### src/rtl/skintone_pkg.sv
// skintone_pkg: shared BT.601 coefficients, offsets, clamp limits and framing types
// Used by rgb_to_ycbcr and the downstream width/centre stages.
package skintone_pkg;
  localparam int C_YR  = 66;
  localparam int C_YG  = 129;
  localparam int C_YB  = 25;
  localparam int C_CBR = -38;
  localparam int C_CBG = -74;
  localparam int C_CBB = 112;
  localparam int C_CRR = 112;
  localparam int C_CRG = -94;
  localparam int C_CRB = -18;
  localparam int OFS_Y = 4224;
  localparam int OFS_C = 32896;
  localparam logic [7:0] Y_MIN = 8'd16;
  localparam logic [7:0] Y_MAX = 8'd235;
  localparam logic [7:0] C_MIN = 8'd16;
  localparam logic [7:0] C_MAX = 8'd240;
  typedef enum logic {WAIT_SOF, ACTIVE} frame_state_t;
  function automatic logic [7:0] clamp8(input logic signed [17:0] acc, input logic [7:0] lo, input logic [7:0] hi);
    logic signed [17:0] v;
    v = acc >>> 8;
    return v < $signed({10'd0, lo}) ? lo : v > $signed({10'd0, hi}) ? hi : v[7:0];
  endfunction
endpackage

### src/rtl/rgb_to_ycbcr_if.sv
// rgb_to_ycbcr_if: RGB pixel stream in, framed Y/Cb/Cr stream out
// master drives r/g/b/pix_valid/sof_in and observes the converted stream; slave is the converter.
interface rgb_to_ycbcr_if;
  logic [7:0] r, g, b;
  logic       pix_valid, sof_in;
  logic [7:0] y, cb, cr;
  logic       y_valid, sof, eol, eof, frame_err;
  modport master(output r, g, b, pix_valid, sof_in, input y, cb, cr, y_valid, sof, eol, eof, frame_err);
  modport slave(input r, g, b, pix_valid, sof_in, output y, cb, cr, y_valid, sof, eol, eof, frame_err);
endinterface

### src/rtl/rgb_to_ycbcr_dot3.sv
// csc_dot3: signed 3-term multiply-accumulate plus offset, products at S1, sum at S2
// Ports: clk, rst (async active-low), a/b/c unsigned 8-bit terms, acc signed 18-bit result.
module csc_dot3 #(
  parameter int K0  = 0,
  parameter int K1  = 0,
  parameter int K2  = 0,
  parameter int OFS = 0
) (
  input  logic               clk,
  input  logic               rst,
  input  logic [7:0]         a,
  input  logic [7:0]         b,
  input  logic [7:0]         c,
  output logic signed [17:0] acc
);
  logic signed [17:0] p0, p1, p2;
  always_ff @(posedge clk or negedge rst)
    if (!rst) begin
      p0  <= '0;
      p1  <= '0;
      p2  <= '0;
      acc <= '0;
    end else begin
      p0  <= $signed({10'd0, a}) * 18'(K0);
      p1  <= $signed({10'd0, b}) * 18'(K1);
      p2  <= $signed({10'd0, c}) * 18'(K2);
      acc <= p0 + p1 + p2 + 18'(OFS);
    end
endmodule

### src/rtl/rgb_to_ycbcr.sv
// rgb_to_ycbcr: 3-stage BT.601 RGB to Y/Cb/Cr converter with frame alignment
// Ports: clk, rst (async active-low), px (slave modport: pixel stream in, tagged Y/Cb/Cr out).
module rgb_to_ycbcr import skintone_pkg::*; #(
  parameter int IMG_WIDTH  = 640,
  parameter int IMG_HEIGHT = 480
) (
  input logic           clk,
  input logic           rst,
  rgb_to_ycbcr_if.slave px
);
  localparam int CW = IMG_WIDTH > 1 ? $clog2(IMG_WIDTH) : 1;
  localparam int RW = IMG_HEIGHT > 1 ? $clog2(IMG_HEIGHT) : 1;
  frame_state_t       state;
  logic               done;
  logic [CW-1:0]      col, cur_col;
  logic [RW-1:0]      row, cur_row;
  logic               acc_ok, last_col, at_eol, at_eof;
  logic [1:0]         v, ts, te, tf;
  logic signed [17:0] acc_y, acc_cb, acc_cr;
  csc_dot3 #(.K0(C_YR), .K1(C_YG), .K2(C_YB), .OFS(OFS_Y)) u_y (
    .clk(clk), .rst(rst), .a(px.r), .b(px.g), .c(px.b), .acc(acc_y));
  csc_dot3 #(.K0(C_CBR), .K1(C_CBG), .K2(C_CBB), .OFS(OFS_C)) u_cb (
    .clk(clk), .rst(rst), .a(px.r), .b(px.g), .c(px.b), .acc(acc_cb));
  csc_dot3 #(.K0(C_CRR), .K1(C_CRG), .K2(C_CRB), .OFS(OFS_C)) u_cr (
    .clk(clk), .rst(rst), .a(px.r), .b(px.g), .c(px.b), .acc(acc_cr));
  // sof_in always restarts the frame, so it overrides any eol/eof the old counters would give
  always_comb begin
    acc_ok   = px.pix_valid && (px.sof_in || state == ACTIVE);
    cur_col  = px.sof_in ? '0 : col;
    cur_row  = px.sof_in ? '0 : row;
    last_col = cur_col == CW'(IMG_WIDTH - 1);
    at_eol   = !px.sof_in && last_col;
    at_eof   = at_eol && cur_row == RW'(IMG_HEIGHT - 1);
  end
  always_ff @(posedge clk or negedge rst)
    if (!rst) begin
      state        <= WAIT_SOF;
      done         <= 1'b0;
      col          <= '0;
      row          <= '0;
      v            <= '0;
      ts           <= '0;
      te           <= '0;
      tf           <= '0;
      px.frame_err <= 1'b0;
      px.y_valid   <= 1'b0;
      px.sof       <= 1'b0;
      px.eol       <= 1'b0;
      px.eof       <= 1'b0;
      px.y         <= '0;
      px.cb        <= '0;
      px.cr        <= '0;
    end else begin
      px.frame_err <= px.pix_valid && (state == ACTIVE ? px.sof_in : !px.sof_in && done);
      if (acc_ok) begin
        col   <= last_col ? '0 : cur_col + 1'b1;
        row   <= last_col ? cur_row + 1'b1 : cur_row;
        state <= at_eof ? WAIT_SOF : ACTIVE;
        done  <= done | at_eof;
      end
      v          <= {v[0], acc_ok};
      ts         <= {ts[0], acc_ok && px.sof_in};
      te         <= {te[0], acc_ok && at_eol};
      tf         <= {tf[0], acc_ok && at_eof};
      px.y_valid <= v[1];
      px.sof     <= ts[1];
      px.eol     <= te[1];
      px.eof     <= tf[1];
      px.y       <= clamp8(acc_y, Y_MIN, Y_MAX);
      px.cb      <= clamp8(acc_cb, C_MIN, C_MAX);
      px.cr      <= clamp8(acc_cr, C_MIN, C_MAX);
    end
endmodule

### src/flat_wrapper.sv
// flat-port wrapper written by rule: the top's interface ports become plain ports
module rgb_to_ycbcr_flat import skintone_pkg::*;
#(
  parameter int IMG_WIDTH  = 640,
  parameter int IMG_HEIGHT = 480
)
  (clk, rst, px_r, px_g, px_b, px_pix_valid, px_sof_in, px_y, px_cb, px_cr, px_y_valid, px_sof, px_eol, px_eof, px_frame_err);
  rgb_to_ycbcr_if px_i ();
  input logic clk;
  input logic rst;
  input wire logic [$bits(px_i.r)-1:0] px_r;
  input wire logic [$bits(px_i.g)-1:0] px_g;
  input wire logic [$bits(px_i.b)-1:0] px_b;
  input wire logic [$bits(px_i.pix_valid)-1:0] px_pix_valid;
  input wire logic [$bits(px_i.sof_in)-1:0] px_sof_in;
  output wire logic [$bits(px_i.y)-1:0] px_y;
  output wire logic [$bits(px_i.cb)-1:0] px_cb;
  output wire logic [$bits(px_i.cr)-1:0] px_cr;
  output wire logic [$bits(px_i.y_valid)-1:0] px_y_valid;
  output wire logic [$bits(px_i.sof)-1:0] px_sof;
  output wire logic [$bits(px_i.eol)-1:0] px_eol;
  output wire logic [$bits(px_i.eof)-1:0] px_eof;
  output wire logic [$bits(px_i.frame_err)-1:0] px_frame_err;
  assign px_i.r = px_r;
  assign px_i.g = px_g;
  assign px_i.b = px_b;
  assign px_i.pix_valid = px_pix_valid;
  assign px_i.sof_in = px_sof_in;
  assign px_y = px_i.y;
  assign px_cb = px_i.cb;
  assign px_cr = px_i.cr;
  assign px_y_valid = px_i.y_valid;
  assign px_sof = px_i.sof;
  assign px_eol = px_i.eol;
  assign px_eof = px_i.eof;
  assign px_frame_err = px_i.frame_err;
  rgb_to_ycbcr #(.IMG_WIDTH(IMG_WIDTH), .IMG_HEIGHT(IMG_HEIGHT)) u_core (.clk(clk), .rst(rst), .px(px_i));
endmodule
### config.mk
export PLATFORM = asap7
export DESIGN_NAME = rgb_to_ycbcr_flat
export DESIGN_NICKNAME = d
export VERILOG_FILES = /design/src/rtl/skintone_pkg.sv /design/src/rtl/rgb_to_ycbcr_if.sv /design/src/rtl/rgb_to_ycbcr_dot3.sv /design/src/rtl/rgb_to_ycbcr.sv /design/src/flat_wrapper.sv
export SDC_FILE = /design/constraint.sdc
export NUM_CORES = 1
export LEC_CHECK = 0
export BUFFER_PORTS_ARGS = -buffer_cell BUFx2_ASAP7_75t_R
export CORE_ASPECT_RATIO = 1.4
export CORE_UTILIZATION = 40
export CORNER = TC
export CTS_CLUSTER_DIAMETER = 8
export DETAILED_ROUTE_END_ITERATION = 8
export PLACE_DENSITY_LB_ADDON = 0.2
export SYNTH_ARGS = -nofsm -noshare
export SYNTH_HDL_FRONTEND = slang
export SYNTH_SLANG_ARGS = --single-unit
### constraint.sdc
# times in ps, capacitances in fF
create_clock -name clk -period 800 [get_ports clk]
set_input_delay 160 -clock clk [delete_from_list [all_inputs] [get_ports clk]]
set_output_delay 160 -clock clk [all_outputs]
set_load 2 [all_outputs]
### asap7_excerpts/config.mk
# From asap7/config.mk (excerpt)
# The design's config.mk overrides what is set with ?=.
export DONT_USE_CELLS          = *x1p*_ASAP7* *xp*_ASAP7*
export DONT_USE_CELLS          += SDF* ICG*
export PLACE_DENSITY ?= 0.60
export MIN_ROUTING_LAYER       ?= M2
export MIN_CLK_ROUTING_LAYER   ?= M4
export MAX_ROUTING_LAYER       ?= M7
### asap7_excerpts/tech.lef
# From asap7/lef/asap7_tech_1x_201209.lef (excerpt)
LAYER M2
  TYPE ROUTING ;
  DIRECTION HORIZONTAL ;
  WIDTH 0.018 ;
  PITCH 0.045 0.036 ;
END M2
LAYER M3
  TYPE ROUTING ;
  DIRECTION VERTICAL ;
  PITCH 0.036 ;
  WIDTH 0.018 ;
END M3
LAYER M4
  TYPE ROUTING ;
  DIRECTION HORIZONTAL ;
  PITCH 0.048 ;
  WIDTH 0.024 ;
END M4
LAYER M5
  TYPE ROUTING ;
  DIRECTION VERTICAL ;
  PITCH 0.048 ;
  WIDTH 0.024 ;
END M5
LAYER M6
  TYPE ROUTING ;
  DIRECTION HORIZONTAL ;
  PITCH 0.064 ;
  WIDTH 0.032 ;
END M6
LAYER M7
  TYPE ROUTING ;
  DIRECTION VERTICAL ;
  PITCH 0.064 ;
  WIDTH 0.032 ;
  TYPE ROUTING ;
  DIRECTION VERTICAL ;
END M7
# From asap7/lef/asap7sc7p5t_28_R_1x_220121a.lef (excerpt)
SITE asap7sc7p5t
  CLASS CORE ;
  SIZE 0.054 BY 0.270 ;
END asap7sc7p5t
### asap7_excerpts/setRC.tcl
# From asap7/setRC.tcl (excerpt)
# kohm/um and fF/um, for estimates until the routed wires are extracted.
set_layer_rc -layer M2 -resistance 4.62311E-02 -capacitance 1.84542E-01
set_layer_rc -layer M3 -resistance 3.63251E-02 -capacitance 1.53955E-01
set_layer_rc -layer M4 -resistance 2.03083E-02 -capacitance 1.89434E-01
set_layer_rc -layer M5 -resistance 1.93005E-02 -capacitance 1.71593E-01
set_layer_rc -layer M6 -resistance 1.18619E-02 -capacitance 1.76146E-01
set_layer_rc -layer M7 -resistance 1.25311E-02 -capacitance 1.47030E-01
set_wire_rc -signal -resistance 3.23151E-02 -capacitance 1.73323E-01
set_wire_rc -clock -resistance 5.13971E-02 -capacitance 1.44549E-01
### asap7_excerpts/cells.lib
/* An excerpt, not the whole library; the values are those that the flow read. It holds, for a
   selection of cell families, the type with the most instances after synthesis. Some cells of the
   worst setup path after layout are included. Delay tables are given for some arcs of that path.
   Where several tables fit an arc's edges, the slowest sets its delay; tables that set no delay on
   this path are left out. Further tables are examples, with their first few index points only. All
   files have the units and conditions of the first. Everything else is left out. */
/* asap7/lib/NLDM/asap7sc7p5t_INVBUF_RVT_TT_nldm_220122.lib.gz */
library (asap7sc7p5t_INVBUF_RVT_TT_nldm_211120) {
  delay_model : table_lookup;
  capacitive_load_unit (1,ff);
  leakage_power_unit : "1pW";
  time_unit : "1ps";
  voltage_unit : "1V";
  nom_temperature : 25;
  nom_voltage : 0.7;
  operating_conditions (PVT_0P7V_25C) {
    process : 1;
    temperature : 25;
    voltage : 0.7;
  }
  cell (INVx1_ASAP7_75t_R) {
    area : 0.04374;
    leakage_power () {
      value : 51.1588;
    }
    pin (Y) {
      direction : output;
      function : "!A";
    }
    pin (A) {
      direction : input;
      capacitance : 0.619928;
    }
  }
}
/* asap7/lib/NLDM/asap7sc7p5t_SEQ_RVT_TT_nldm_220123.lib */
library (asap7sc7p5t_SEQ_RVT_TT_nldm_220123) {
  power_lut_template (passive_power_template_7x1) {
    variable_1 : input_transition_time;
  }
  cell (DFFASRHQNx1_ASAP7_75t_R) {
    area : 0.37908;
    leakage_power () {
      value : 288.555;
    }
    pin (QN) {
      direction : output;
      function : "IQN";
    }
    pin (CLK) {
      direction : input;
      capacitance : 0.462899;
      internal_power () {
        when : "(!D * !RESETN * !SETN * !QN)";
        rise_power (passive_power_template_7x1) {
          index_1 ("5, 10");
          values ( \
            "0.267014, 0.264108" \
          );
        }
      }
    }
    pin (D) {
      direction : input;
      capacitance : 0.561679;
    }
    pin (RESETN) {
      direction : input;
      capacitance : 0.73979;
    }
    pin (SETN) {
      direction : input;
      capacitance : 1.07945;
    }
    ff (IQN,IQNN) {
      clear : "!SETN";
      clocked_on : "CLK";
      next_state : "!D";
      preset : "!RESETN";
    }
  }
}
/* asap7/lib/NLDM/asap7sc7p5t_SIMPLE_RVT_TT_nldm_211120.lib.gz */
library (asap7sc7p5t_SIMPLE_RVT_TT_nldm_211120) {
  lu_table_template (delay_template_7x7_x1) {
    variable_1 : input_net_transition;
    variable_2 : total_output_net_capacitance;
  }
  power_lut_template (power_template_7x7_x1) {
    variable_1 : input_transition_time;
    variable_2 : total_output_net_capacitance;
  }
  cell (MAJx2_ASAP7_75t_R) {
    area : 0.13122;
    pin (Y) {
      direction : output;
      function : "(A * B) + (A * C) + (B * C)";
      timing () {
        related_pin : "B";
        timing_sense : positive_unate;
        timing_type : combinational;
        when : "(A * !C)";
        cell_fall (delay_template_7x7_x1) {
          index_1 ("5, 10, 20, 40, 80, 160, 320");
          index_2 ("1.44, 2.88, 5.76, 11.52, 23.04, 46.08, 92.16");
          values ( \
            "28.8012, 32.3722, 38.2304, 48.3597, 67.5584, 105.135, 180.115", \
            "30.0262, 33.5623, 39.4097, 49.5988, 68.7422, 106.355, 181.335", \
            "32.8872, 36.4411, 42.274, 52.4747, 71.6122, 109.257, 184.234", \
            "39.22, 42.7396, 48.5656, 58.7827, 77.9206, 115.553, 190.526", \
            "49.059, 52.7693, 58.7839, 69.1633, 88.3922, 126.053, 201.016", \
            "62.7724, 66.7788, 72.9713, 83.4995, 102.873, 140.833, 215.784", \
            "81.632, 86.1535, 92.906, 103.718, 123.07, 160.8, 236.176" \
          );
        }
      }
    }
    pin (A) {
      direction : input;
      capacitance : 0.597618;
    }
    pin (B) {
      direction : input;
      capacitance : 1.12771;
    }
    pin (C) {
      direction : input;
      capacitance : 0.95901;
    }
  }
  cell (XNOR2x2_ASAP7_75t_R) {
    area : 0.16038;
    leakage_power () {
      value : 236.537;
    }
    pin (Y) {
      direction : output;
      function : "(A * B) + (!A * !B)";
      internal_power () {
        related_pin : "B";
        when : "!A";
        rise_power (power_template_7x7_x1) {
          index_1 ("5, 10, 20");
          index_2 ("1.44, 2.88, 5.76");
          values ( \
            "0.489691, 0.497529, 0.505231", \
            "0.485732, 0.493245, 0.500665", \
            "0.479902, 0.487415, 0.495257" \
          );
        }
      }
    }
    pin (A) {
      direction : input;
      capacitance : 0.972655;
    }
    pin (B) {
      direction : input;
      capacitance : 0.940348;
    }
  }
  cell (XOR2x2_ASAP7_75t_R) {
    area : 0.16038;
    pin (Y) {
      direction : output;
      function : "(A * !B) + (!A * B)";
      timing () {
        related_pin : "B";
        timing_sense : positive_unate;
        timing_type : combinational;
        when : "!A";
        cell_rise (delay_template_7x7_x1) {
          index_1 ("5, 10, 20, 40, 80, 160, 320");
          index_2 ("1.44, 2.88, 5.76, 11.52, 23.04, 46.08, 92.16");
          values ( \
            "23.0021, 26.8088, 33.3188, 45.2108, 68.2133, 113.877, 205.036", \
            "24.182, 27.998, 34.511, 46.4015, 69.4043, 115.071, 206.232", \
            "26.4347, 30.2334, 36.7155, 48.6008, 71.6005, 117.266, 208.426", \
            "30.4349, 34.2738, 40.8107, 52.7431, 75.7359, 121.413, 212.569", \
            "36.7198, 40.6631, 47.3221, 59.3427, 82.4031, 128.113, 219.241", \
            "45.4517, 49.5893, 56.4193, 68.5188, 91.6271, 137.474, 228.682", \
            "56.8819, 61.4004, 68.5743, 80.9432, 104.21, 149.956, 241.091" \
          );
        }
      }
    }
    pin (A) {
      direction : input;
      capacitance : 0.920837;
    }
    pin (B) {
      direction : input;
      capacitance : 0.972031;
    }
  }
}
* Use of the excerpt's cells after synthesis
** Instances and area
- INVx1 :: count 221, area 9.667 sq um
- DFFASRHQNx1 :: count 195, area 73.921 sq um
- XNOR2x2 :: count 132, area 21.170 sq um
- XOR2x2 :: count 87, area 13.953 sq um
- MAJx2 :: count 56, area 7.348 sq um
- types not in the excerpt (43) :: count 710, area 79.607 sq um
- all cells :: count 1401, area 205.665 sq um

* Worst setup path after layout, arc by arc
Extracted parasitics: loads include the wires, and delays are computed at the effective capacitance, not at the whole load.
** Launch
- Kind :: in2reg
- Input arrival :: 160.0 ps
** Arcs
- BUFx2 :: pins A->Y, edge in and out rise->rise, input wire delay 0.0 ps, input slew 0.1 ps, fanout 2, load capacitance 1.70 fF, arc delay 16.0 ps
- BUFx3 :: pins A->Y, edge in and out rise->rise, input wire delay 0.1 ps, input slew 11.9 ps, fanout 18, load capacitance 14.99 fF, arc delay 35.3 ps
- XNOR2x2 :: pins B->Y, edge in and out rise->fall, input wire delay 3.0 ps, input slew 51.8 ps, fanout 3, load capacitance 3.76 fF, arc delay 49.1 ps
- FAx1 :: pins CI->CON, edge in and out fall->rise, input wire delay 0.5 ps, input slew 20.8 ps, fanout 1, load capacitance 2.04 fF, arc delay 34.0 ps
- FAx1 :: pins CON->SN, edge in and out rise->fall, input wire delay 0.0 ps, input slew 62.7 ps, fanout 1, load capacitance 0.82 fF, arc delay 22.2 ps
- INVx1 :: pins A->Y, edge in and out fall->rise, input wire delay 0.1 ps, input slew 39.3 ps, fanout 1, load capacitance 2.06 fF, arc delay 23.6 ps
- FAx1 :: pins B->SN, edge in and out rise->fall, input wire delay 0.1 ps, input slew 28.1 ps, fanout 1, load capacitance 1.90 fF, arc delay 65.6 ps
- FAx1 :: pins CI->SN, edge in and out fall->fall, input wire delay 0.2 ps, input slew 60.4 ps, fanout 4, load capacitance 4.21 fF, arc delay 118.8 ps
- MAJx2 :: pins B->Y, edge in and out fall->fall, input wire delay 0.3 ps, input slew 125.7 ps, fanout 2, load capacitance 2.20 fF, arc delay 58.8 ps
- MAJx2 :: pins C->Y, edge in and out fall->fall, input wire delay 0.2 ps, input slew 17.5 ps, fanout 1, load capacitance 1.13 fF, arc delay 30.1 ps
- MAJx2 :: pins C->Y, edge in and out fall->fall, input wire delay 0.1 ps, input slew 14.1 ps, fanout 2, load capacitance 1.71 fF, arc delay 30.5 ps
- INVx1 :: pins A->Y, edge in and out fall->rise, input wire delay 0.0 ps, input slew 15.4 ps, fanout 1, load capacitance 1.01 fF, arc delay 11.6 ps
- MAJx2 :: pins C->Y, edge in and out rise->rise, input wire delay 0.0 ps, input slew 13.4 ps, fanout 1, load capacitance 1.09 fF, arc delay 24.3 ps
- MAJx2 :: pins C->Y, edge in and out rise->rise, input wire delay 0.1 ps, input slew 11.8 ps, fanout 1, load capacitance 1.01 fF, arc delay 23.7 ps
- XOR2x2 :: pins B->Y, edge in and out rise->rise, input wire delay 0.1 ps, input slew 12.8 ps, fanout 1, load capacitance 0.68 fF, arc delay 22.8 ps
** At the end point
- Arrival :: 731.4 ps
- Data required time :: 856.2 ps
- Slack :: 124.8 ps

==> run summary <==
Result of the run - finished, final reports clean
CTS resizes - 0
TritonRoute pass-1 iters - 4
Number of max-cap violations - 0
Number of hold-slack violations in the final timing report - 0
Final cycle utilization of the critical path - 84.4%
Final HPWL from detailed placement - 3110 um
Number of clock sinks - 195
Overall via count from detail_route - 12300
Total clock buffers created by CTS - 17
Peak ir drop on the vdd network - 4330 uV
TritonCTS clock tree - done
Number of rows created at floorplan - 99
Worst Path Class, Setup - input pin to register
DRC violation count after routing - 0
Highest attainable clock frequency - 1480 MHz
Primary FF master, synth - DFFASRHQNx1_ASAP7_75t_R
PD cells - 9140 nW/um^2
Global-route track usage on M4 - 1.36%
Floorplan die height - 28.8 um
Relative slew slack - 16.1%
Post-route minimum period - 675 ps
Final setup viols - 0
Area of the mapped netlist - 206 um^2
Post-CTS setup buffer count - 0
Final number of max-transition violations - 0
Worst path most repeated cell - MAJx2_ASAP7_75t_R
Post-synth ARST share - 100%
Required @ worst endpoint - 856 ps
Clock transition at path regs - 14 ps
Worst endpoint data arrival time - 731 ps
Total design power - 2.10 mW
Largest incremental delay on the critical path - 119 ps
Growth of design area from synthesis to finish - 11.8%
Global routing M2 resource utilization - 15.1%
Post-synthesis sequential area ratio - 35.9%
Per-cell via count in the routed design - 6.66
Total grt overflow - 0
Slew at the pin closest to its max-slew limit - 268 ps
Setup tns final - 0 ps
Area contributors post-synth - DFFASRHQNx1_ASAP7_75t_R (36%), XNOR2x2_ASAP7_75t_R (10%), FAx1_ASAP7_75t_R (9.7%)
Average routed wire per standard cell - 2.09 um
Cell Chain, Critical Path - BUFx2, BUFx3, XNOR2x2, FAx1, INVx1, FAx1, FAx1, MAJx2, MAJx2, MAJx2, INVx1, MAJx2, MAJx2, XOR2x2
Maximum level of the CTS H-tree - 4
Gp weighted congestion - 0.573
Layout Nets - 1765
Post-cts hold buffer count - 0
Highest-utilization routing layer at the global route stage - M3
Worst hold path cell count - 1
Library cells used by synthesis - 48
Syn_area_per_cell - 0.147 um^2
Ratio of cells with drive above 1 in the final layout - 32.6%
Leakage dissipation - 144 nW
Highest fanout seen on the critical path - 18
Number of I/O port buffers - 56
Post-route worst setup slack - 125 ps
Instance count of the mapped netlist - 1401
Count of pins on the block boundary - 57
Number of global-route vias before repair - 11700
Ant. Diodes - 0
M3 usage in global routing - 19.0%
Final WL - 3860 um
Unrepaired setup endpoints after global routing - no
Clk_skew - 8.17 ps
FF+latch count, synth - 195
Area of the core - 511 um^2
Chip Width - 21.2 um
Master cell of the clock root buffer - BUFx8_ASAP7_75t_R
Most frequent cell after synthesis - INVx1_ASAP7_75t_R
Dpl ws - 55.4 ps
Number of cells traversed by the worst register-to-register path - 13
Area enclosed by the die boundary - 610 um^2
Number of buffers on the longest clock path - 2
Total global-route track usage - 7.87%
Effective utilization at floorplan - 40.2%
Source-to-sink clock delay at the later pin of the worst-skew pair - 82 ps
Detailed Route Iter0 Violations - 257
Maximum number of pins on one net before global-route repair - 112
Slowest library cell on the worst path - FAx1_ASAP7_75t_R
Cell accounting for the most synthesized area - DFFASRHQNx1_ASAP7_75t_R
Ys Warns - 1
Category of the worst setup path capture point - register
Yosys top cell area share - 35.9%
First-pass GRT wire length - 6120 um
Antenna-violating nets left - 0
Hold crit path type - register to register
CP Launch Type - input pin
Cell types with the highest counts after synthesis - INVx1_ASAP7_75t_R (221), DFFASRHQNx1_ASAP7_75t_R (195), XNOR2x2_ASAP7_75t_R (132)
## through the flow
| step | util, % | hold slack [ps] | std cells | instance area, um^2 |
|---|---|---|---|---|
| finish | 45.0 | 41.1 | 1850 | 230 |
| global route | 45.0 | 44.1 | 1850 | 230 |
| CTS | 45.0 | 41.6 | 1850 | 230 |
| detailed placement | 43.4 | 47.3 | 1818 | 222 |
| global placement | 43.4 | 46.7 | 1818 | 222 |
| floorplan | - | 46.6 | 1595 | 214 |
## power by group
part,internal [mW],switching [mW],total [mW]
logic,0.723,0.626,1.35
registers,0.395,0.0642,0.459
clock network,0.170,0.124,0.295
total,1.29,0.815,2.10
## final timing paths
check / start / end / slack [ps]
max: px_g[4] / u_core.u_cb.p1[13]$_DFF_PN0_ / 125
min: u_core.te[0]$_DFF_PN0_ / u_core.te[1]$_DFF_PN0_ / 41
max reg2reg: u_core.u_cb.p0[12]$_DFF_PN0_ / u_core.u_cb.acc[17]$_DFF_PN0_ / 225
min reg2reg: u_core.te[0]$_DFF_PN0_ / u_core.te[1]$_DFF_PN0_ / 41
max in group asynchronous: rst / u_core.u_cb.p0[10]$_DFF_PN0_ / 548
min in group asynchronous: rst / u_core.px.cb[0]$_DFF_PN0_ / 82
## sequential cells by signal, summed over array words and instances, names as in the netlist, 11 cells and up
| register | count |
|---|---|
| u_core.u_cb.p0 | 14 |
| u_core.u_cr.p1 | 11 |
| u_core.u_cr.p2 | 11 |
| u_core.u_y.p1 | 16 |
| u_core.u_cb.p1 | 13 |
| u_core.u_y.p2 | 12 |
| u_core.u_y.p0 | 12 |
## area by class of cell
| cell class | count | area [um^2] |
|---|---|---|
| clock inverters | 10 | 1.88 |
| clock buffers | 22 | 6.17 |
| well taps | 198 | 5.77 |
| tie cells | 195 | 8.53 |
| repair buffers | 76 | 5.93 |
| flip-flops and latches | 195 | 73.9 |
| inverters | 224 | 9.84 |
| fillers | 2575 | 281 |
| multi-input cells | 930 | 118 |
## cell usage in the layout, fill, tap and decap left out, types with 21 or more instances in the layout
| master | synthesis | layout |
|---|---|---|
| TIEHIx1_ASAP7_75t_R | 1 | 195 |
| AOI21x1_ASAP7_75t_R | 21 | 21 |
| DFFASRHQNx1_ASAP7_75t_R | 195 | 195 |
| XOR2x2_ASAP7_75t_R | 87 | 87 |
| OR2x2_ASAP7_75t_R | 22 | 22 |
| NAND2x1_ASAP7_75t_R | 54 | 54 |
| MAJx2_ASAP7_75t_R | 56 | 56 |
| FAx1_ASAP7_75t_R | 98 | 98 |
| OR3x1_ASAP7_75t_R | 34 | 34 |
| AND2x2_ASAP7_75t_R | 65 | 65 |
| XNOR2x2_ASAP7_75t_R | 132 | 132 |
| OA21x2_ASAP7_75t_R | 36 | 36 |
| AND4x1_ASAP7_75t_R | 22 | 22 |
| INVx1_ASAP7_75t_R | 221 | 221 |
| AO21x1_ASAP7_75t_R | 77 | 77 |
| BUFx2_ASAP7_75t_R | 43 | 56 |
| NOR2x1_ASAP7_75t_R | 47 | 47 |
| AND3x1_ASAP7_75t_R | 62 | 62 |
## layer usage
layer / routed length (um) / up-vias
M4: 192 / 77
M2: 1250 / 7241
M1: - / 4577
M5: 110 / 2
M6: 0 / 0
M3: 2300 / 420
M7: 0 / -
## cells by family after synthesis
kind of cell / after synthesis / synth area share [%]
AND/OR/NAND/NOR: 347 / 15.6
buffers and inverters: 275 / 6.69
XOR/XNOR: 223 / 17.4
AO/OA/AOI/OAI: 206 / 11.1
flip-flops: 195 / 35.9
adder cells (fa/ha/maj): 154 / 13.3
other: 1 / 0.0213
## worst max-delay path, delay by kind of cell
family	cells	cell delay, ps
xor gates and xnor gates	2	72
adders and majority gates	8	408
buffers and inverters	4	86
(Power assumes the default switching activity.)
